===== config.mk =====
export PLATFORM = ihp-sg13g2
export DESIGN_NAME = interrupt_controller_flat
export DESIGN_NICKNAME = d
export VERILOG_FILES = /design/src/rtl/interrupt_controller_pkg.sv /design/src/rtl/interrupt_controller_if.sv /design/src/rtl/interrupt_controller_sync_edge.sv /design/src/rtl/interrupt_controller.sv /design/src/flat_wrapper.sv
export SDC_FILE = /design/constraint.sdc
export NUM_CORES = 1
export LEC_CHECK = 0
export ABC_CLOCK_PERIOD_IN_PS = 1500
export BUFFER_PORTS_ARGS = -buffer_cell sg13g2_buf_2
export CAP_MARGIN = 20
export CORE_AREA = 24 24 87 90
export CTS_CLUSTER_DIAMETER = 50
export DETAILED_ROUTE_END_ITERATION = 10
export DIE_AREA = 0 0 111 114
export GPL_TIMING_DRIVEN = 0
export PLACE_DENSITY_LB_ADDON = 0.25
export SLEW_MARGIN = 20
export SYNTH_ARGS = -nofsm -noshare
export SYNTH_HDL_FRONTEND = slang
export SYNTH_SLANG_ARGS = --single-unit

===== constraint.sdc =====
create_clock -name clk -period 1.5 [get_ports clk]
set_input_delay 0.45 -clock clk [delete_from_list [all_inputs] [get_ports clk]]
set_output_delay 0.45 -clock clk [all_outputs]
set_load 0.005 [all_outputs]

===== src/rtl/interrupt_controller_pkg.sv =====
// ============================================================================
// Module      : interrupt_controller_pkg
// Description : Shared types and constants for the interrupt controller.
// Revision    : 1.0 - initial release
// ============================================================================
`default_nettype none

package interrupt_controller_pkg;

    localparam int unsigned IRQ_NUM_SRC = 4;
    localparam logic [IRQ_NUM_SRC-1:0] IRQ_MASK_ALL = {IRQ_NUM_SRC{1'b1}};

    typedef enum logic [1:0] {
        IRQ_IDLE    = 2'd0,
        IRQ_REQ     = 2'd1,
        IRQ_SERVICE = 2'd2
    } irq_state_t;

endpackage : interrupt_controller_pkg

`default_nettype wire


===== src/rtl/interrupt_controller_if.sv =====
// ============================================================================
// Module      : interrupt_controller_if
// Description : Source, mask-write and processor handshake bundle.
// Revision    : 1.0 - initial release
// ============================================================================
`default_nettype none

interface interrupt_controller_if
    import interrupt_controller_pkg::*;
#(
    parameter int NUM_SRC = IRQ_NUM_SRC,
    parameter int ID_W    = $clog2(NUM_SRC)
);
    logic [NUM_SRC-1:0] irq_src;
    logic               mask_we;
    logic [NUM_SRC-1:0] mask_wdata;
    logic [NUM_SRC-1:0] mask;
    logic [NUM_SRC-1:0] pending;
    logic               cpu_interrupt;
    logic               cpu_ack;
    logic               cpu_eoi;
    logic [ID_W-1:0]    irq_id;
    logic               busy;

    // Controller side
    modport slave (
        input  irq_src, mask_we, mask_wdata, cpu_ack, cpu_eoi,
        output mask, pending, cpu_interrupt, irq_id, busy
    );

    // Processor / system side
    modport master (
        output irq_src, mask_we, mask_wdata, cpu_ack, cpu_eoi,
        input  mask, pending, cpu_interrupt, irq_id, busy
    );
endinterface : interrupt_controller_if

`default_nettype wire


===== src/rtl/interrupt_controller_sync_edge.sv =====
// ============================================================================
// Module      : irq_sync_edge
// Description : Per-source 2-flop synchroniser followed by a rising-edge pulse.
// Revision    : 1.0 - initial release
// ============================================================================
`default_nettype none

module irq_sync_edge #(
    parameter int NUM_SRC = 4
) (
    input  wire logic               clk,
    input  wire logic               rst,
    input  wire logic [NUM_SRC-1:0] irq_src,
    output logic      [NUM_SRC-1:0] rise
);
    logic [NUM_SRC-1:0] sync1_q, sync1_d;
    logic [NUM_SRC-1:0] sync2_q, sync2_d;
    logic [NUM_SRC-1:0] sync3_q, sync3_d;

    always_comb begin
        sync1_d = irq_src;
        sync2_d = sync1_q;
        sync3_d = sync2_q;
    end

    always_ff @(posedge clk or negedge rst) begin
        if (!rst) begin
            sync1_q <= '0;
            sync2_q <= '0;
            sync3_q <= '0;
        end else begin
            sync1_q <= sync1_d;
            sync2_q <= sync2_d;
            sync3_q <= sync3_d;
        end
    end

    // A held level produces a single one-cycle pulse.
    assign rise = sync2_q & ~sync3_q;

endmodule : irq_sync_edge

`default_nettype wire


===== src/rtl/interrupt_controller.sv =====
// ============================================================================
// Module      : interrupt_controller
// Description : Pending/mask registers, fixed-priority select and single
//               in-flight request handshake towards the processor.
// Revision    : 1.0 - initial release
// ============================================================================
`default_nettype none

module interrupt_controller
    import interrupt_controller_pkg::*;
#(
    parameter int                 NUM_SRC  = IRQ_NUM_SRC,
    parameter int                 ID_W     = $clog2(NUM_SRC),
    parameter logic [NUM_SRC-1:0] MASK_RST = {NUM_SRC{1'b1}}
) (
    input wire logic clk,
    input wire logic rst,
    interrupt_controller_if.slave bus
);
    logic [NUM_SRC-1:0] rise;

    irq_sync_edge #(
        .NUM_SRC (NUM_SRC)
    ) u_sync_edge (
        .clk     (clk),
        .rst     (rst),
        .irq_src (bus.irq_src),
        .rise    (rise)
    );

    irq_state_t         state_q, state_d;
    logic [NUM_SRC-1:0] pending_q, pending_d;
    logic [NUM_SRC-1:0] mask_q, mask_d;
    logic [ID_W-1:0]    irq_id_q, irq_id_d;
    logic               cpu_interrupt_q, cpu_interrupt_d;
    logic               busy_q, busy_d;

    logic [NUM_SRC-1:0] eligible;
    logic [NUM_SRC-1:0] clr;
    logic [ID_W-1:0]    sel_id;
    logic               any_eligible;

    // Lowest index wins: scan downwards so the last hit is the smallest index.
    always_comb begin
        eligible     = pending_q & ~mask_q;
        any_eligible = |eligible;
        sel_id       = '0;
        for (int i = NUM_SRC - 1; i >= 0; i--) begin
            if (eligible[i]) begin
                sel_id = ID_W'(i);
            end
        end
    end

    always_comb begin
        state_d         = state_q;
        irq_id_d        = irq_id_q;
        cpu_interrupt_d = cpu_interrupt_q;
        busy_d          = busy_q;
        clr             = '0;

        case (state_q)
            IRQ_IDLE: begin
                if (any_eligible) begin
                    irq_id_d        = sel_id;
                    cpu_interrupt_d = 1'b1;
                    busy_d          = 1'b1;
                    state_d         = IRQ_REQ;
                end
            end
            IRQ_REQ: begin
                if (bus.cpu_ack) begin
                    clr[irq_id_q]   = 1'b1;
                    cpu_interrupt_d = 1'b0;
                    state_d         = IRQ_SERVICE;
                end
            end
            IRQ_SERVICE: begin
                if (bus.cpu_eoi) begin
                    busy_d  = 1'b0;
                    state_d = IRQ_IDLE;
                end
            end
            default: begin
                state_d         = IRQ_IDLE;
                cpu_interrupt_d = 1'b0;
                busy_d          = 1'b0;
            end
        endcase

        // A new edge arriving with the ack clear keeps the bit set.
        pending_d = (pending_q & ~clr) | rise;
        mask_d    = bus.mask_we ? bus.mask_wdata : mask_q;
    end

    always_ff @(posedge clk or negedge rst) begin
        if (!rst) begin
            state_q         <= IRQ_IDLE;
            pending_q       <= '0;
            mask_q          <= MASK_RST;
            irq_id_q        <= '0;
            cpu_interrupt_q <= 1'b0;
            busy_q          <= 1'b0;
        end else begin
            state_q         <= state_d;
            pending_q       <= pending_d;
            mask_q          <= mask_d;
            irq_id_q        <= irq_id_d;
            cpu_interrupt_q <= cpu_interrupt_d;
            busy_q          <= busy_d;
        end
    end

    assign bus.mask          = mask_q;
    assign bus.pending       = pending_q;
    assign bus.irq_id        = irq_id_q;
    assign bus.cpu_interrupt = cpu_interrupt_q;
    assign bus.busy          = busy_q;

endmodule : interrupt_controller

`default_nettype wire


===== src/flat_wrapper.sv =====
// flat-port wrapper written by rule: the top's interface ports become plain ports
module interrupt_controller_flat import interrupt_controller_pkg::*;
#(
    parameter int                 NUM_SRC  = IRQ_NUM_SRC,
    parameter int                 ID_W     = $clog2(NUM_SRC),
    parameter logic [NUM_SRC-1:0] MASK_RST = {NUM_SRC{1'b1}}
)
  (clk, rst, bus_irq_src, bus_mask_we, bus_mask_wdata, bus_cpu_ack, bus_cpu_eoi, bus_mask, bus_pending, bus_cpu_interrupt, bus_irq_id, bus_busy);
  interrupt_controller_if #(.NUM_SRC(NUM_SRC), .ID_W(ID_W)) bus_i ();
  input wire logic clk;
  input wire logic rst;
  input wire logic [$bits(bus_i.irq_src)-1:0] bus_irq_src;
  input wire logic [$bits(bus_i.mask_we)-1:0] bus_mask_we;
  input wire logic [$bits(bus_i.mask_wdata)-1:0] bus_mask_wdata;
  input wire logic [$bits(bus_i.cpu_ack)-1:0] bus_cpu_ack;
  input wire logic [$bits(bus_i.cpu_eoi)-1:0] bus_cpu_eoi;
  output wire logic [$bits(bus_i.mask)-1:0] bus_mask;
  output wire logic [$bits(bus_i.pending)-1:0] bus_pending;
  output wire logic [$bits(bus_i.cpu_interrupt)-1:0] bus_cpu_interrupt;
  output wire logic [$bits(bus_i.irq_id)-1:0] bus_irq_id;
  output wire logic [$bits(bus_i.busy)-1:0] bus_busy;
  assign bus_i.irq_src = bus_irq_src;
  assign bus_i.mask_we = bus_mask_we;
  assign bus_i.mask_wdata = bus_mask_wdata;
  assign bus_i.cpu_ack = bus_cpu_ack;
  assign bus_i.cpu_eoi = bus_cpu_eoi;
  assign bus_mask = bus_i.mask;
  assign bus_pending = bus_i.pending;
  assign bus_cpu_interrupt = bus_i.cpu_interrupt;
  assign bus_irq_id = bus_i.irq_id;
  assign bus_busy = bus_i.busy;
  interrupt_controller #(.NUM_SRC(NUM_SRC), .ID_W(ID_W), .MASK_RST(MASK_RST)) u_core (.clk(clk), .rst(rst), .bus(bus_i));
endmodule

# Word-level counts from Yosys, hierarchy flattened

Cells that the tools add are included.
Widths: inputs -> output; s select.

Bits in registers: 26
Input bits: 13

Order comparisons: 2
Equal/unequal tests: 5
Mux-type cells: 17
Bitwise logic cells: 9
Reductions and logical operators: 7

Operator list:

| cell               | count |
|---|---|
| $mux 2             | 7 |
| $and 4x4->4        | 3 |
| $not 4->4          | 3 |
| $reduce_and 3->1   | 3 |
| $mux 4             | 2 |
| $pmux 1 s3         | 2 |
| $pmux 2 s3         | 1 |
| $mux 1             | 4 |
| $ne 2x2->1 const B | 2 |
| $or 4x4->4         | 1 |
| $reduce_or 4->1    | 1 |
| $lt 2x3->1 const B | 1 |
| $demux 1 s2        | 1 |
| $eq 2x1->1 const B | 1 |
| $eq 2x2->1 const B | 1 |
| $ge 2x1->1 const B | 1 |
| $logic_not 2->1    | 1 |
| $ne 2x1->1 const B | 1 |
| $not 1->1          | 2 |
| $reduce_and 2->1   | 1 |
| $logic_and 1x1->1  | 1 |

# Logic depth before layout (Yosys ltp)

Word-level depth: 9
Depth in mapped cells: 3
Depth with buffers taken out: 3

# By module

From an unflattened synthesis, not the netlist that was laid out.

Cell total of the unflattened synthesis: 81
Area, all modules: 1774.4 um^2

By module, submodules not included:

| module               | times used | cells each | area an instance (um^2) | sequential area each (um^2) |
|---|---|---|---|---|
| interrupt_controller | 1          | 65         | 1135.7                  | 685.8 |
| irq_sync_edge        | 1          | 16         | 638.7                   | 587.9 |

# Worst setup path after synthesis

OpenSTA, ideal clock, no wires.

Path type: input port to flip-flop
Start: input bus_cpu_ack
End: register u_core.pending_q[0] (netlist: u_core.bus.pending[0])
Setup time: 0.123 ns
Data arrival time: 0.762 ns
Setup slack: 0.615 ns
Stages on the path: 3
Buffers on the path: 0
Cells stage by stage: nand3b_1 > o21ai_1 > nand2_1

Longest elaborated chain between the ends: 5

Ends and longest elaborated chain:

| element                       | RTL line                    | RTL |
|---|---|---|
| start: declaration            | flat_wrapper.sv:15          | `input wire logic [$bits(bus_i.cpu_ack)-1:0] bus_cpu_ack;` |
| $mux 4                        | interrupt_controller.sv:72  | `if (bus.cpu_ack) begin` |
| $mux 4                        | interrupt_controller.sv:62  | `case (state_q)` |
| $not 4->4                     | interrupt_controller.sv:92  | `pending_d = (pending_q & ~clr) \| rise;` |
| $and 4x4->4                   | interrupt_controller.sv:92  |  |
| $or 4x4->4                    | interrupt_controller.sv:92  |  |
| named net u_core.pending_d[0] | interrupt_controller.sv:32  | `logic [NUM_SRC-1:0] pending_q, pending_d;` |
| end signal: assignment        | interrupt_controller.sv:106 | `pending_q <= pending_d;` |
| end: declaration              | interrupt_controller.sv:32  |  |

The timed path passes the listed nets, and every way through them passes these cells.
A chain may end at the register's enable or synchronous reset.

# Final worst setup path

Start: register u_core.pending_q[3] (netlist: u_core.bus.pending[3])
End: output bus_pending[3]

RTL lines:

| element          | RTL line           | RTL |
|---|---|---|
| end: declaration | flat_wrapper.sv:18 | `output wire logic [$bits(bus_i.pending)-1:0] bus_pending;` |

No word-level cell between the ends.

==> run_results.csv <==
group,metric,value,unit
status,status,"finished clean",
clocking,cts_setup_buffers,0,
clocking,clockBufferDepth,2,
timing,finalHoldViolCount,0,
timing,drv_fanout,0,
flow_run,maxCapViolations,0,
min_path,hp-class,"flop to flop",
clocking,clkTransAtPathRegs,0.07,ns
routing,totalWireLength,2.89,mm
worst_setup_path,cpMaxStageDelayCell,"dfrbpq_1",
floorplan,nWellTaps,0,
synth,synthXorXnorAreaFrac,0,%
routing,vias,682,
floorplan,fp-row-count,16,
synth,yosysUniqueCellTypes,12,
worst_setup_path,critPathBufInv,1,
synth,synth.yosys.warnings,1,
synth,syn-mean-instance-area,21.0,µm²
global_route,grt_pass1_vias,745,
synth,synth_top_area_cell,"dfrbpq_1",
worst_setup_path,r2r_slack,0.72,ns
clocking,ctsHoldBuffers,0,
timing,slew_violations,0,
place,dp_hpwl,2.31,mm
clocking,cts_resized,0,
final_layout,diodes,0,
synth,ys_seq_area_share,73.1,%
timing,slew-limit-headroom,90.9,%
synth,synth_area_leaders,"dfrbpq_1, a22oi_1, o21ai_1, inv_1, nand2_1",
global_route,grt_pass1_wl,4.62,mm
routing,routed_wire_length_per_instance,24.3,µm
synth,synthSimpleGateAreaFrac,10.2,%
clocking,cts_made_buffers,5,
clocking,clockRootBuffer,"buf_2",
timing,tightest_slew,0.228,ns
worst_setup_path,crit_path_max_fanout,5,
final_layout,final_util,54.0,%
worst_setup_path,cp.required,1.05,ns
timing,fin_crit_sh,67.1,%
timing,fin_skew,0.00269,ns
floorplan,dieHeight,114,µm
worst_setup_path,worst_ep_arrival_time,0.56,ns
global_route,overflow,0,
synth,syn_inst,83,
synth,synth_comb_area_leader,"compound AO/OA/AOI/OAI gates",
power_and_ir_drop,ir_drop,2650,µV
worst_setup_path,crit_family,"flip-flops",
synth,synth_compound_area_share,13.0,%
final_layout,drive_above_1_share,24.4,%
final_layout,synthToLayoutAreaGrowth,17.8,%
synth,yosysMostFrequentCell,"dfrbpq_1",
global_route,grt_usage,3.53,%
timing,rsz0062_at_grt,"false",
worst_setup_path,crit_path_max_incr_delay,0.24,ns
place,numPortBuffers,24,
worst_setup_path,worstSetupEndpointType,"output port",
routing,postRouteAntennaNets,0,
synth,ys.flop_type,"dfrbpq_1",
worst_setup_path,start_kind,"flop",
floorplan,core_area,0.00380,mm²
place,place_congestion,0.512,
synth,synth.top_cell.area_share,73.1,%
clocking,clock_latency,0.20,ns
global_route,antenna_found_initial,0,
floorplan,dieWidth,111,µm
final_layout,layout.nets,132,
worst_setup_path,worst_r2r_startpoint,"u_core.state_q[1]$_DFFE_PN0P_",
synth,netlist_area,0.00174,mm²
worst_setup_path,startpoint,"u_core.bus.pending[3]$_DFF_PN0_",
worst_setup_path,cp_cell_sequence,"buf_2",
timing,setup_tns,0,ns
worst_setup_path,path_class,"flop to output port",
global_route,grt_max_degree,9,
synth,syn-num-nets,96,
clocking,tritoncts,"built",
synth,ys_ff_latch,26,
routing,first_pass_iters,4,
synth,ys_top_cells_by_count,"dfrbpq_1, inv_1, nand2_1, o21ai_1, a22oi_1",
floorplan,initial_core_util,45.8,%
clocking,cts_num_sinks,26,
floorplan,ios,25,
timing,finalSetupViolCount,0,
min_path,min_from,"u_core.u_sync_edge.sync1_q[0]$_DFF_PN0_",
routing,vias_per_cell,5.73,
synth,synth.area.mux_share,0,%
timing,fmax,993,MHz
clocking,htreeDepth,2,
floorplan,die-area,0.0127,mm²
power_and_ir_drop,p_total,1.63,mW
routing,drtIter0Drc,42,
timing,fin_crit,1.01,ns
power_and_ir_drop,p_per_area,795,mW/mm²
routing,drc,0,
power_and_ir_drop,power.leakage,119,nW
==> flip-flops by register name (all words and copies together) (netlist names) <==
register                    flops
u_core.bus.busy                 1
u_core.bus.cpu_interrupt        1
u_core.bus.irq_id               2
u_core.bus.mask                 4
u_core.bus.pending              4
u_core.state_q                  2
u_core.u_sync_edge.sync1_q      4
u_core.u_sync_edge.sync2_q      4
u_core.u_sync_edge.sync3_q      4
==> through the flow <==
step / instances / area (µm²) / hold slack (ns) / setup slack, ns
3_5_place_dp: 112 / 2000 / 0.184 / 0.452
3_3_place_gp: 107 / 1960 / 0.184 / 0.444
4_1_cts: 119 / 2050 / 0.207 / 0.482
2_1_floorplan: 83 / 1740 / 0.184 / 0.615
5_1_grt: 119 / 2050 / 0.209 / 0.428
6_report: 119 / 2050 / 0.203 / 0.493
==> final timing paths <==
path,to,depth (start not counted)
max,bus_pending[3],1
min,u_core.u_sync_edge.sync2_q[0]$_DFF_PN0_,0
max reg2reg,u_core.bus.pending[3]$_DFF_PN0_,3
min reg2reg,u_core.u_sync_edge.sync2_q[0]$_DFF_PN0_,0
max in group asynchronous,u_core.bus.mask[0]$_DFFE_PN1P_,3
min in group asynchronous,u_core.bus.pending[3]$_DFF_PN0_,3
==> power breakdown <==
group | internal, mW | switching (mW)
sequential | 1.07 | 0.0744
clock | 0.0710 | 0.136
combinational | 0.134 | 0.144
total | 1.28 | 0.354
==> cell usage in the layout, fill, tap and decap left out <==
| cell | n |
|---|---|
| a21o_1 | 1 |
| a21oi_1 | 5 |
| a22oi_1 | 8 |
| and2_1 | 1 |
| and3_1 | 1 |
| buf_1 | 5 |
| buf_2 | 29 |
| dfrbpq_1 | 26 |
| inv_1 | 14 |
| nand2_1 | 9 |
| nand2b_1 | 3 |
| nand3b_1 | 1 |
| nor2_1 | 7 |
| o21ai_1 | 9 |
==> cell families after synthesis <==
kind of cell           count (synthesis)
buffers and inverters                 12
and+or+nand+nor                       22
AOI/OAI and AO/OA                     23
DFF                                   26
==> metal layers <==
| metal | track usage [%] | part of all wire (%) | up-vias | routed length (µm) |
|---|---|---|---|---|
| Metal4 | 0 | 1.5 | 0 | 44 |
| Metal3 | 6.11 | 48 | 8 | 1380 |
| Metal5 | 0 | 0 | - | 0 |
| Metal1 | - | - | 370 | - |
| Metal2 | 8.25 | 51 | 304 | 1470 |
==> worst register-to-register path, stage by stage (launching register included) <==
cell and delay [ns]:
dfrbpq_1 0.23, nand3b_1 0.23, o21ai_1 0.15, nand2_1 0.06
==> cell type report <==
type	count	area [µm²]
Clock buffer	5	45.4
Inverter	12	65.3
Multi-Input combinational cell	45	405
Timing Repair Buffer	29	254
Fill cell	220	1750
Sequential cell	26	1270
Clock inverter	2	10.9
(Power assumes the default switching activity.)
